===== config.mk =====
export PLATFORM = asap7
export DESIGN_NAME = rgb_pwm_array
export DESIGN_NICKNAME = d
export VERILOG_FILES = /design/src/rtl/rgb_pwm_array.sv
export SDC_FILE = /design/constraint.sdc
export NUM_CORES = 1
export LEC_CHECK = 0
export ABC_AREA = 1
export ABC_CLOCK_PERIOD_IN_PS = 360
export BUFFER_PORTS_ARGS = -buffer_cell BUFx2_ASAP7_75t_R
export CORE_MARGIN = 3
export CORE_UTILIZATION = 45
export CORNER = TC
export CTS_BUF_LIST = BUFx2_ASAP7_75t_R BUFx4_ASAP7_75t_R BUFx8_ASAP7_75t_R
export DETAILED_ROUTE_END_ITERATION = 10
export PLACE_DENSITY_LB_ADDON = 0.08
export SETUP_SLACK_MARGIN = 30.0
export SLEW_MARGIN = 25
export SYNTH_ARGS = -nofsm -noshare
export SYNTH_HDL_FRONTEND = slang
export SYNTH_SLANG_ARGS = --single-unit

===== constraint.sdc =====
# times in ps, capacitances in fF
create_clock -name CLK -period 360 [get_ports CLK]
set_clock_uncertainty 20 [all_clocks]
set_input_delay 72 -clock CLK [delete_from_list [all_inputs] [get_ports CLK]]
set_output_delay 72 -clock CLK [all_outputs]
set_load 5 [all_outputs]

===== src/rtl/rgb_pwm_array.sv =====
// Multi-channel PWM peripheral: one shared prescaled period counter drives CHANNELS
// comparators; duty values are double-buffered and can optionally fade one LSB per period.
module rgb_pwm_array #(
    parameter int CHANNELS = 3,
    parameter int WIDTH    = 8,
    parameter int PRESCALE = 1,
    parameter int ADDR_W   = 4
) (
    input  logic                CLK,
    input  logic                RST,
    input  logic                WR_EN,
    input  logic [ADDR_W-1:0]   WR_ADDR,
    input  logic [WIDTH-1:0]    WR_DATA,
    input  logic                WR_FADE,
    output logic [CHANNELS-1:0] LED_OUT,
    output logic                PERIOD_START,
    output logic [CHANNELS-1:0] BUSY
);

    localparam int               PS_W     = (PRESCALE > 1) ? $clog2(PRESCALE) : 1;
    localparam logic [PS_W-1:0]  PS_LAST  = PS_W'(PRESCALE - 1);
    // The counter stops one short of all-ones so a full-scale duty is never compared false.
    localparam logic [WIDTH-1:0] CNT_LAST = {WIDTH{1'b1}} - WIDTH'(1);

    logic [PS_W-1:0]  presc_reg;
    logic [PS_W-1:0]  presc_next;
    logic [WIDTH-1:0] cnt_reg;
    logic [WIDTH-1:0] cnt_next;
    logic             period_start_reg;
    logic             period_start_next;
    logic             tick;
    logic             boundary;

    assign tick     = (presc_reg == PS_LAST);
    assign boundary = tick && (cnt_reg == CNT_LAST);

    always_comb begin
        presc_next = presc_reg + PS_W'(1);
        if (tick) begin
            presc_next = '0;
        end
    end

    always_comb begin
        cnt_next = cnt_reg;
        if (tick) begin
            if (cnt_reg == CNT_LAST) begin
                cnt_next = '0;
            end else begin
                cnt_next = cnt_reg + WIDTH'(1);
            end
        end
    end

    // Pulse only on the first prescaler cycle of CNT=0, so it stays one CLK wide.
    assign period_start_next = (cnt_reg == '0) && (presc_reg == '0);

    always_ff @(posedge CLK) begin
        if (RST) begin
            presc_reg        <= '0;
            cnt_reg          <= '0;
            period_start_reg <= 1'b0;
        end else begin
            presc_reg        <= presc_next;
            cnt_reg          <= cnt_next;
            period_start_reg <= period_start_next;
        end
    end

    assign PERIOD_START = period_start_reg;

    genvar gi;
    generate
        for (gi = 0; gi < CHANNELS; gi++) begin : g_ch
            logic [WIDTH-1:0] target_reg;
            logic [WIDTH-1:0] target_next;
            logic [WIDTH-1:0] active_reg;
            logic [WIDTH-1:0] active_next;
            logic             fade_reg;
            logic             fade_next;
            logic             led_reg;
            logic             busy_reg;
            logic             wr_hit;

            // Out-of-range addresses match no channel and are dropped here.
            assign wr_hit = WR_EN && (WR_ADDR == ADDR_W'(gi));

            always_comb begin
                target_next = target_reg;
                fade_next   = fade_reg;
                if (wr_hit) begin
                    target_next = WR_DATA;
                    fade_next   = WR_FADE;
                end
            end

            // Boundary update reads the pre-write target, so a same-edge write waits a period.
            always_comb begin
                active_next = active_reg;
                if (boundary) begin
                    if (!fade_reg) begin
                        active_next = target_reg;
                    end else if (active_reg < target_reg) begin
                        active_next = active_reg + WIDTH'(1);
                    end else if (active_reg > target_reg) begin
                        active_next = active_reg - WIDTH'(1);
                    end
                end
            end

            always_ff @(posedge CLK) begin
                if (RST) begin
                    target_reg <= '0;
                    active_reg <= '0;
                    fade_reg   <= 1'b0;
                    led_reg    <= 1'b0;
                    busy_reg   <= 1'b0;
                end else begin
                    target_reg <= target_next;
                    active_reg <= active_next;
                    fade_reg   <= fade_next;
                    led_reg    <= (cnt_reg < active_reg);
                    busy_reg   <= (active_next != target_next);
                end
            end

            assign LED_OUT[gi] = led_reg;
            assign BUSY[gi]    = busy_reg;
        end
    endgenerate

endmodule


* After elaboration in Yosys (flattened, before gate mapping)
Index checks and enable logic that the tools add are counted.
** Word-level totals
- Register bits after elaboration :: 67
- Output and inout port bits :: 7
- Logic and storage cells :: 66
** Operators by class
- Add/sub/neg operators :: 8
- Order comparisons :: 9
- Equality and inequality tests :: 6
- Muxes and demuxes :: 16
- Bitwise operators :: 1
- Reductions and logical operators :: 8
** Operator list (count)
- $mux 8 :: 16
- $lt 8x8->1 :: 6
- $add 8x1->8 const B :: 4
- $gt 8x8->1 :: 3
- $ne 8x8->1 :: 3
- $sub 8x1->8 const B :: 3
- $eq 8x8->1 const B :: 1
- $logic_not 8->1 :: 1
- $logic_and 1x1->1 :: 5
- $eq 4x1->1 const B :: 1
- $eq 4x2->1 const B :: 1
- $logic_not 4->1 :: 1
- $reduce_or 2->1 :: 1
- $add 1x1->1 const B :: 1
- $not 1->1 :: 1

* Depth between registers and ports, before layout
Gate-level depths: netlist of the first run.
- Word-level depth :: 6
- Mapped depth :: 18
- Gate-level depth less buffers :: 17

* Least setup slack after synthesis of the first run
OpenSTA, ideal clock, no wires.
- Kind :: register to register
- Start :: register g_ch[1].target_reg[7]
- End :: register g_ch[1].busy_reg
- Library setup time :: 21.6 ps
- Data arrival time :: 360.6 ps
- Required time :: 318.4 ps
- Slack :: -42.2 ps
- Stages on the path, launching flop included :: 18
- Path buffers :: 0
- Period minus slack after synthesis :: 402.2 ps
- Cell sequence :: DFFHQNx1 -> INVx1 -> NOR2x1 -> NOR2x2 -> NAND2x2 -> NOR2x2 -> INVx2 -> OAI21x1 -> NOR2x2 -> AOI21x1 -> INVx2 -> NAND2x1 -> AOI21x1 -> NOR2x2 -> NOR2x1 -> OAI21x1 -> NOR2x1 -> AOI21x1
** On the way
- Cells in the longest elaborated chain, start to end :: 6
** RTL lines
- from (decl) :: line 75 : logic [WIDTH-1:0] target_reg;
- from (signal assigned) :: line 119 : target_reg <= target_next;
- $gt 8x8->1 :: line 105 : end else if (active_reg > target_reg) begin
- $mux 8 :: line 105
- $mux 8 :: line 103 : end else if (active_reg < target_reg) begin
- $mux 8 :: line 101 : if (!fade_reg) begin
- $mux 8 :: line 100 : if (boundary) begin
- $ne 8x8->1 * :: line 123 : busy_reg <= (active_next != target_next);
- to (signal assigned) :: line 123
- to (decl) :: line 82 : logic busy_reg;
Mark *: on every way between the ends. The rest lies on a longest branch, timed or not.
A chain may end at the register's enable or synchronous reset.

* Worst setup path after layout of the first run
- Start :: register g_ch[0].active_reg[4]
- End :: register g_ch[0].busy_reg
** On the way
- Cells in the longest elaborated chain, start to end :: 6
** RTL lines
- from (decl) :: line 77 : logic [WIDTH-1:0] active_reg;
- from (signal assigned) :: line 120 : active_reg <= active_next;
- $sub 8x1->8 / $gt 8x8->1 (equally long branches) :: line 106, 105
- $mux 8 :: line 105
- $mux 8 :: line 103
- $mux 8 :: line 101
- $mux 8 * :: line 100
- $ne 8x8->1 * :: line 123
- to (signal assigned) :: line 123
- to (decl) :: line 82
Marks and branches as above.

==> results of run 1 <==
[power groups by stage]
stage | logic (mW) | registers, mW | clock network [mW]
floorplan | 0.0941 | 0.235 | 0
global placement | 0.126 | 0.236 | 0
detailed placement | 0.127 | 0.236 | 0
CTS | 0.138 | 0.226 | 0.150
global route | 0.148 | 0.226 | 0.157
finish | 0.141 | 0.226 | 0.147
[routing by layer]
layer | GRT usage [%] | wire, microns | up-vias | part of all wire (%)
M4 | 1.64 | 160 | 30 | 6.9
M5 | 1.10 | 35 | 0 | 1.5
M6 | 0 | 0 | 0 | 0
M1 | - | - | 3230 | -
M2 | 14.0 | 901 | 4220 | 39
M3 | 14.3 | 1210 | 264 | 52
M7 | 0 | 0 | - | 0
[cell families (layout without fill, tap and decap cells)]
kind of cell	Yosys count	in the layout
AND/OR/NAND/NOR	350	350
AO/OA/AOI/OAI	243	243
buffers and inverters	208	397
flip-flops	67	67
XOR/XNOR	38	38
adder cells (fa/ha/maj)	4	4
other	1	1
[path summary, 6_finish.rpt]
| kind | startpoint | cells past startpoint | slack [ps] | endpoint |
|---|---|---|---|---|
| max reg2reg | g_ch[0].active_reg[4] | 15 | -32 | g_ch[0].busy_reg |
| max | g_ch[0].active_reg[4] | 15 | -32 | g_ch[0].busy_reg |
| min reg2reg | presc_reg | 2 | 60 | cnt_reg[0] |
| min | WR_DATA[7] | 4 | 30 | g_ch[0].target_reg[7] |
[synthesized netlist by cell type, types with 3 or more instances]
cell type / instances
AO22x1: 7
NAND3x1: 17
OA21x2: 37
AND2x2: 25
BUFx3: 6
INVx1: 146
AOI21x1: 70
BUFx4f: 3
BUFx2: 31
INVx2: 10
AO21x1: 45
XOR2x2: 24
OAI21x1: 63
OA211x2: 6
XNOR2x2: 10
AND5x1: 3
DFFHQNx1: 67
AOI22x1: 5
NOR2x2: 11
MAJx2: 4
NAND2x1: 119
AND3x1: 22
NAND2x2: 9
AOI211x1: 5
NOR3x1: 10
BUFx6f: 9
NOR2x1: 126
XNOR2x1: 3
[final cells by class]
| type | count | area [sq um] |
|---|---|---|
| inverters | 159 | 7.44 |
| flip-flops and latches | 67 | 19.6 |
| clock buffers | 10 | 0.991 |
| well taps | 108 | 3.15 |
| clock inverters | 6 | 0.496 |
| multi-input cells | 635 | 68.8 |
| repair buffers | 222 | 20.4 |
| fillers | 1229 | 94.9 |
| tie cells | 1 | 0.0437 |
[what timing repair did]
action	4_1_cts	5_1_grt
setup buffers	26	10
pin swaps	40	41
resized for setup	20	7
endpoints found under the setup margin	23	25
endpoints found under the hold margin	0	0
gates cloned	0	0
[critical path, delay by kind of cell, from the launching register on]
kind / cells / cell delay [ps]
simple gates: 7 / 134
buf+inv: 2 / 23
compound gates: 6 / 124
flops: 1 / 72
[stage by stage]
| stage | utilization, % | worst slack (ps) | hold WS, ps |
|---|---|---|---|
| floorplan | - | -41.1 | 56.4 |
| global placement | 53.2 | -37.3 | 60.0 |
| detailed placement | 53.2 | -41.3 | 60.5 |
| CTS | 55.5 | -31.3 | 27.9 |
| global route | 56.0 | -44.7 | 27.1 |
| finish | 56.0 | -31.9 | 29.8 |
==> summary.txt, run 1 <==
CP Data Arrival Time: 423 ps
largest family of logic cells by synthesized area: simple AND/OR/NAND/NOR gates
gr ovfl total: 0
most frequent cells in the layout: 179 x BUFx3, 136 x INVx1, 121 x NOR2x1
CP Launch Type: flip-flop
CTS tree: done
final setup fails: 4
cell taking the most area after synthesis: DFFHQNx1
max cap viols: 0
Power Total: 0.514 mW
clk sinks: 67
clk buf depth: 2
mapped cell area: 99.5 sq um
PortBufs: 22
Pint: 0.340 mW
Worst path slowest cell: DFFHQNx1
hold_buf cts: 0
die span in y: 20.9 microns
CP Cell Sequence: INVx5 > AOI22x1 > NAND2x2 > NOR2x2 > NAND2x2 > NAND2x2 > NOR2x2 > AO21x1 > OAI21x1 > INVx2 > OAI21x1 > NAND2x1 > OAI21x1 > NOR2x1 > AOI21x1
Syn. warnings: 1
Worst Path Max Fanout: 5
clock slew seen by the registers of the worst setup and hold paths: 26 ps
ant diodes: 0
share of cells above drive strength 1: 36.6%
die width: 20.9 microns
Rows: 54
Seq/Total Area, Yosys: 19.6%
status: finished with violations
Die ar.: 436 sq um
final instance area: 121 sq um
Max Freq: 2.55 GHz
Seq cells post-synth: 67
relative slew slack: 64.4%
average wire per cell in the routed design: 1.91 microns
Non-Filler Instances: 1208
Peak supply drop: 1700 uV
via count: 7744
Cell variety after synth: 41
DRC errors left: 0
Vias/cell: 6.41
DRT iter0 DRCs: 128
TNS Setup: -89.1 ps
vias in the first global route: 7515
CP Capture Type: flip-flop
largest net degree at the start of global routing: 39
post-synthesis simple-gate area fraction: 34.5%
post-synth top area share: 19.6%
placeable core area: 216 sq um
total wire length: 2310 microns
worst skew pair latency: 65 ps
top_reg_cell synth: DFFHQNx1
fin nets: 1111
RSZ-0062 raised after global routing: true
Clock power frac: 28.6%
fraction of the mapped netlist area in adder cells: 0.528%
compound-gate portion of the synthesized area: 27.4%
Post-DP Area: 115 sq um
commonest non-fill, non-tap cell in the layout: BUFx3
first-pass GRT wire length: 3680 microns
Pwr Density: 4260 mW/mm^2
Period Utilization, post-route: 109%
Pins Over Slew Limit: 0
Detailed Place HPWL: 1850 microns
Setup CP Type: reg2reg
post-synthesis xor/xnor area fraction: 6.18%
post-synthesis async set-or-reset flop share: 0%
Net Sw Frac: 33.8%
worst min path class: in2reg
worst setup margin: -31.9 ps
critical path's largest stage delay: 72 ps
Tot GR Track Use: 6.49%
failing checks: setup timing
Syn Inst Count: 911
deepest level of the CTS H-tree: 3
CP Data Required Time: 391 ps
Final Hold Vio Count: 0
GP Congestion: 0.570
Root Buffer Master: BUFx4
Starting Density: 46.1%
Pre-Repair DR Iteration Count: 6
dominant cells by area after synthesis: DFFHQNx1 20%, NOR2x1 11%, NAND2x1 10%, AOI21x1 8.2%, OAI21x1 7.4%
Routed Antenna Nets: 0
Comb power frac: 27.5%
syn_nets: 927
Placed Cells: 1156
I/O pin cnt: 23
sequential fraction of design power: 43.9%
Leak Pwr: 145 nW
Worst-Margin Slew: 114 ps
Layout area overhead: 21.4%
CTS buffer count: 9
min cycle time layout: 392 ps
Net Switching: 0.174 mW
syn avg cell area: 0.109 sq um
Note: power is estimated with default switching activity, not from simulation.
==> run 2: changes to the inputs <==
RECOVER_POWER = 50   (was default)
==> run 2 against run 1 <==
Against the previous run:
- the flow still finishes with violations (setup timing)
- sequential power barely moved
- cell area fell by 0.17%
- flip-flop and latch count did not move
- via count barely moved
- clock power barely moved
- critical endpoint unchanged
- largest cell class unchanged
- largest power group unchanged
==> summary.txt, run 2 (synthesis gave the netlist of run 1 again) <==
Comb power frac: 27.4% (about the same)
Placed Cells: 1156 (unchanged)
CTS buffer count: 9 (unchanged)
I/O pin cnt: 23 (unchanged)
Power Total: 0.514 mW (about the same)
DRC errors left: 0 (unchanged)
fin nets: 1111 (unchanged)
CTS tree: done
sequential fraction of design power: 44.0% (about the same)
worst min path class: in2reg
Starting Density: 46.1% (unchanged)
Clock power frac: 28.6% (about the same)
Routed Antenna Nets: 0 (unchanged)
status: finished with violations
DRT iter0 DRCs: 129 (+0.78%)
beginning of the worst hold path: WR_DATA[7]
CP Data Required Time: 391 ps (about the same)
failing checks: setup timing
Peak supply drop: 1700 uV (about the same)
Tot GR Track Use: 6.49% (unchanged)
deepest level of the CTS H-tree: 3 (unchanged)
Max Freq: 2.55 GHz (about the same)
Pwr Density: 4260 mW/mm^2 (about the same)
vias in the first global route: 7515 (unchanged)
commonest non-fill, non-tap cell in the layout: BUFx3
Die ar.: 436 sq um (unchanged)
RSZ-0062 raised after global routing: true
Net Sw Frac: 33.9% (about the same)
CP Capture Type: flip-flop
clk buf depth: 2 (unchanged)
placeable core area: 216 sq um (unchanged)
first-pass GRT wire length: 3680 microns (unchanged)
clk sinks: 67 (unchanged)
Rows: 54 (unchanged)
ant diodes: 0 (unchanged)
CP Cell Sequence: INVx5 > AOI22x1 > NAND2x2 > NOR2x2 > NAND2x2 > NAND2x2 > NOR2x2 > AO21x1 > OAI21x1 > INVx2 > OAI21x1 > NAND2x1 > OAI21x1 > NOR2x1 > AOI21x1
gr ovfl total: 0 (unchanged)
Worst R2R Path Depth: 15 (unchanged)
Final Hold Vio Count: 0 (unchanged)
relative slew slack: 64.7% (+0.24 points)
largest net degree at the start of global routing: 39 (unchanged)
Worst path slowest cell: DFFHQNx1
final core occ: 55.9% (-0.095 points)
M3 usage: 14.3% (unchanged)
clock slew seen by the registers of the worst setup and hold paths: 26 ps (about the same)
Pre-Repair DR Iteration Count: 4 (-2)
Worst-Margin Slew: 113 ps (-0.783 ps)
Period Utilization, post-route: 109% (about the same)
Setup CP Type: reg2reg
die width: 20.9 microns (unchanged)
TNS Setup: -88.9 ps (+0.277 ps)
CP Data Arrival Time: 423 ps (about the same)
fill cell count: 1226 (-0.24%)
Pint: 0.340 mW (about the same)
max cap viols: 0 (unchanged)
hold_buf cts: 0 (unchanged)
PortBufs: 22 (unchanged)
Non-Filler Instances: 1208 (unchanged)
average wire per cell in the routed design: 1.91 microns (about the same)
Hold Path Cell Cnt: 4 (unchanged)
Leak Pwr: 144 nW (-0.50%)
r2r setup slk: -32 ps (about the same)
GP Congestion: 0.570 (unchanged)
Root Buffer Master: BUFx4
Vias/cell: 6.41 (about the same)
total wire length: 2310 microns (about the same)
share of cells above drive strength 1: 36.6% (unchanged)
layer carrying the most global-route usage: M3
worst setup margin: -31.9 ps (+0.00210 ps)
Detailed Place HPWL: 1850 microns (unchanged)
Layout area overhead: 21.2%
M2 usage: 14.0% (unchanged)
Hold Path End: g_ch[0].target_reg[7]
CP Buf/Inv Count: 2 (unchanged)
worst skew pair latency: 65 ps (about the same)
family with the most delay on the worst path: simple AND/OR/NAND/NOR gates
via count: 7746 (+0.026%)
RR Endpoint: g_ch[0].busy_reg
reg2reg start: g_ch[0].active_reg[4]
final setup fails: 4 (unchanged)
Pins Over Slew Limit: 0 (unchanged)
Net Switching: 0.174 mW (about the same)
Worst Path Max Fanout: 5 (unchanged)
die span in y: 20.9 microns (unchanged)
GR Util M4: 1.64% (unchanged)
min cycle time layout: 392 ps (-0.00210 ps)
CP Launch Type: flip-flop
most frequent cells in the layout: 175 x BUFx3, 136 x INVx1, 121 x NOR2x1
critical path's largest stage delay: 72 ps (about the same)
run 2: cell types whose count changed in the layout (fill, tap and decap cells not counted):
cell | before | now
BUFx2 | 23 | 29
BUFx3 | 179 | 175
BUFx6f | 19 | 17
run 2: power by group through the flow:
stage	Combinational (mW)	Sequential (mW)	Clock [mW]
2_1_floorplan	0.0941	0.235	0
3_3_place_gp	0.126	0.236	0
3_5_place_dp	0.127	0.236	0
4_1_cts	0.138	0.226	0.150
5_1_grt	0.147	0.226	0.157
6_report	0.141	0.226	0.147
run 2: layout make-up:
cell class,instances,area (sq um),share of cell area (%)
clock buffers,10,0.991,0.822
multi-input cells,635,68.8,57.0
repair buffers,222,20.1,16.7
clock inverters,6,0.496,0.411
well taps,108,3.15,2.61
inverters,159,7.44,6.16
tie cells,1,0.0437,0.0363
flip-flops and latches,67,19.6,16.2
run 2: worst min-delay path, delay by kind of cell:
kind / cells / cell delay, ps
compound gates: 1 / 22
simple gates: 2 / 20
buf+inv: 1 / 17
run 2: layer usage:
layer | routed length [microns] | vias to the layer above
M7 | 0 | -
M1 | - | 3230
M5 | 36 | 0
M6 | 0 | 0
M4 | 160 | 32
M2 | 901 | 4215
M3 | 1210 | 269
run 2: through the flow:
| step | cell area, sq um | hold WS, ps | worst slack (ps) |
|---|---|---|---|
| 2_1_floorplan | 99.7 | 56.4 | -41.1 |
| 3_3_place_gp | 115 | 60.0 | -37.3 |
| 3_5_place_dp | 115 | 60.5 | -41.3 |
| 4_1_cts | 120 | 27.9 | -31.3 |
| 5_1_grt | 121 | 27.1 | -44.8 |
| 6_report | 121 | 29.8 | -31.9 |
run 2: worst max path at each step:
| stage | startpoint | endpoint | slack (ps) | cells past startpoint |
|---|---|---|---|---|
| 6_report | g_ch[0].active_reg[4] | g_ch[0].busy_reg | -32 | 15 |
| 5_1_grt | g_ch[0].active_reg[6] | g_ch[0].busy_reg | -45 | 13 |
| 4_1_cts | g_ch[0].active_reg[1] | g_ch[0].busy_reg | -31 | 16 |
| 3_5_place_dp | g_ch[1].active_reg[7] | g_ch[1].busy_reg | -41 | 15 |
| 3_3_place_gp | g_ch[1].active_reg[7] | g_ch[1].busy_reg | -37 | 15 |
| 2_1_floorplan | g_ch[1].target_reg[7] | g_ch[1].busy_reg | -41 | 17 |
run 2: timing repair:
action,in CTS,in global routing
endpoints found under the setup margin,23,25
pin swaps,40,41
gates resized for setup,20,7
setup buffers,26,10
==> run 3: changes to the inputs <==
CORE_UTILIZATION = 50   (was 45)
==> run 3 against run 2 <==
Against the previous run:
- register-to-register slack improved by 2 ps
- the run still ends with setup timing unresolved
- worst hold slack got worse by 0.41 ps
- non-clock buffer count rose by 4
- critical endpoint unchanged
- fmax rose by 0.55%
==> summary.txt, run 3 (synthesis gave the netlist of run 1 again) <==
Worst Path Max Fanout: 4 (-1)
deepest level of the CTS H-tree: 3 (unchanged)
worst skew pair latency: 65 ps (about the same)
ant diodes: 0 (unchanged)
clk buf depth: 2 (unchanged)
clk sinks: 67 (unchanged)
status: finished with violations
placeable core area: 193 sq um (-10%)
Placed Cells: 1155 (-0.087%)
I/O pin cnt: 23 (unchanged)
Starting Density: 51.5% (+5.3 points)
dpl ws: -35.2 ps (+6.11 ps)
CP Data Arrival Time: 421 ps (-2 ps)
gr ovfl total: 0 (unchanged)
fill cell count: 1170 (-4.6%)
worst min path class: in2reg
commonest non-fill, non-tap cell in the layout: BUFx3
Leak Pwr: 145 nW (+0.91%)
r2r setup slk: -30 ps (+2 ps)
Root Buffer Master: BUFx4
Pins Over Slew Limit: 0 (unchanged)
final setup fails: 5 (+1)
hold_buf cts: 0 (unchanged)
CTS tree: done
hold_ws: 29.4 ps (-0.408 ps)
CP Data Required Time: 391 ps (about the same)
DRT iter0 DRCs: 88 (-32%)
die span in y: 20.1 microns (-3.7%)
via count: 7890 (+1.9%)
PortBufs: 22 (unchanged)
failing checks: setup timing
first-pass GRT wire length: 3630 microns (-1.4%)
relative slew slack: 69.8% (+5.1 points)
Layout area overhead: 21.9%
Vias/cell: 6.54 (+1.9%)
RSZ-0062 raised after global routing: true
Detailed Place HPWL: 1850 microns (+0.21%)
Rows: 51 (-5.6%)
worst setup margin: -29.8 ps (+2.15 ps)
min cycle time layout: 390 ps (-2.15 ps)
share of cells above drive strength 1: 37.3% (+0.65 points)
Max Freq: 2.57 GHz (+0.55%)
Worst-Margin Slew: 96.5 ps (-16.5 ps)
CP Launch Type: flip-flop
fin nets: 1116 (+0.45%)
die width: 20.1 microns (-3.7%)
final core occ: 62.7% (+6.8 points)
clock slew seen by the registers of the worst setup and hold paths: 26 ps (about the same)
Die ar.: 404 sq um (-7.2%)
GP Congestion: 0.592 (+3.8%)
DRC errors left: 0 (unchanged)
Final Hold Vio Count: 0 (unchanged)
CP Capture Type: flip-flop
Routed Antenna Nets: 0 (unchanged)
Tot GR Track Use: 6.78% (+0.29 points)
Pre-Repair DR Iteration Count: 4 (unchanged)
Setup CP Type: reg2reg
Non-Filler Instances: 1207 (-0.083%)
max cap viols: 0 (unchanged)
Peak supply drop: 1580 uV (-7.0%)
CTS buffer count: 9 (unchanged)
most frequent cells in the layout: 185 x BUFx3, 139 x INVx1, 120 x NOR2x1
Period Utilization, post-route: 108% (-0.60 points)
average wire per cell in the routed design: 1.90 microns (-0.44%)
Pwr Density: 4360 mW/mm^2 (+2.3%)
total wire length: 2300 microns (-0.52%)
largest net degree at the start of global routing: 39 (unchanged)
vias in the first global route: 7499 (-0.21%)
-- run 3: changes by cell type in the layout (fill, tap and decap cells not counted), moves of 3 or more --
cell / delta
BUFx2: -3
BUFx3: +10
INVx1: +3
INVx2: -5
-- run 3: critical path, stage by stage (launching register included) --
cell      delay [ps]
DFFHQNx1          73
INVx5             13
AOI22x1           38
NAND2x2           17
NOR2x2            21
NAND2x2           15
BUFx3             25
AOI21x1           24
AOI21x1           16
NAND2x1           15
AOI21x1           16
NOR2x1            18
NOR2x1            13
OAI21x1           15
NOR2x1            17
AOI21x1           14
-- run 3: cell type report --
type,instances,area [sq um],area share [%]
well taps,102,2.97,2.45
flip-flops and latches,67,19.6,16.1
multi-input cells,636,69.3,57.2
inverters,159,7.39,6.09
clock inverters,5,0.437,0.361
repair buffers,226,20.3,16.7
clock buffers,11,1.27,1.05
tie cells,1,0.0437,0.0361
-- run 3: timing repair --
action                                  CTS  global route
pin swaps                                40            25
endpoints found under the setup margin   22            24
hold endpoints to repair                  0             0
setup buffers                            23            12
cloned                                    1             0
resized for setup                        17            10
-- run 3: final timing paths --
kind                                       startpoint                     to  depth (start not counted)
worst max-delay path            g_ch[0].active_reg[4]       g_ch[0].busy_reg                         15
worst min-delay path                       WR_DATA[7]  g_ch[0].target_reg[7]                          4
worst max register to register  g_ch[0].active_reg[4]       g_ch[0].busy_reg                         15
worst min register to register             cnt_reg[3]             cnt_reg[3]                          3
-- run 3: metal layers --
layer	global-route usage, %	vias to the layer above	wire [microns]
M5	1.71	0	65
M1	-	3243	-
M2	14.8	4313	895
M7	0	-	0
M6	0	0	0
M4	1.19	41	137
M3	14.7	293	1200
-- run 3: power by group --
group	total, mW	switching (mW)	internal, mW
logic	0.141	0.0803	0.0608
clock network	0.161	0.0908	0.0702
registers	0.226	0.00296	0.223
-- run 3: stage by stage --
stage               TNS [ps]  cell area [sq um]  total power, mW
floorplan               -104               99.7            0.329
global placement       -80.8                115            0.360
detailed placement     -97.8                115            0.361
CTS                    -74.9                120            0.525
global route            -189                121            0.545
finish                  -107                121            0.529
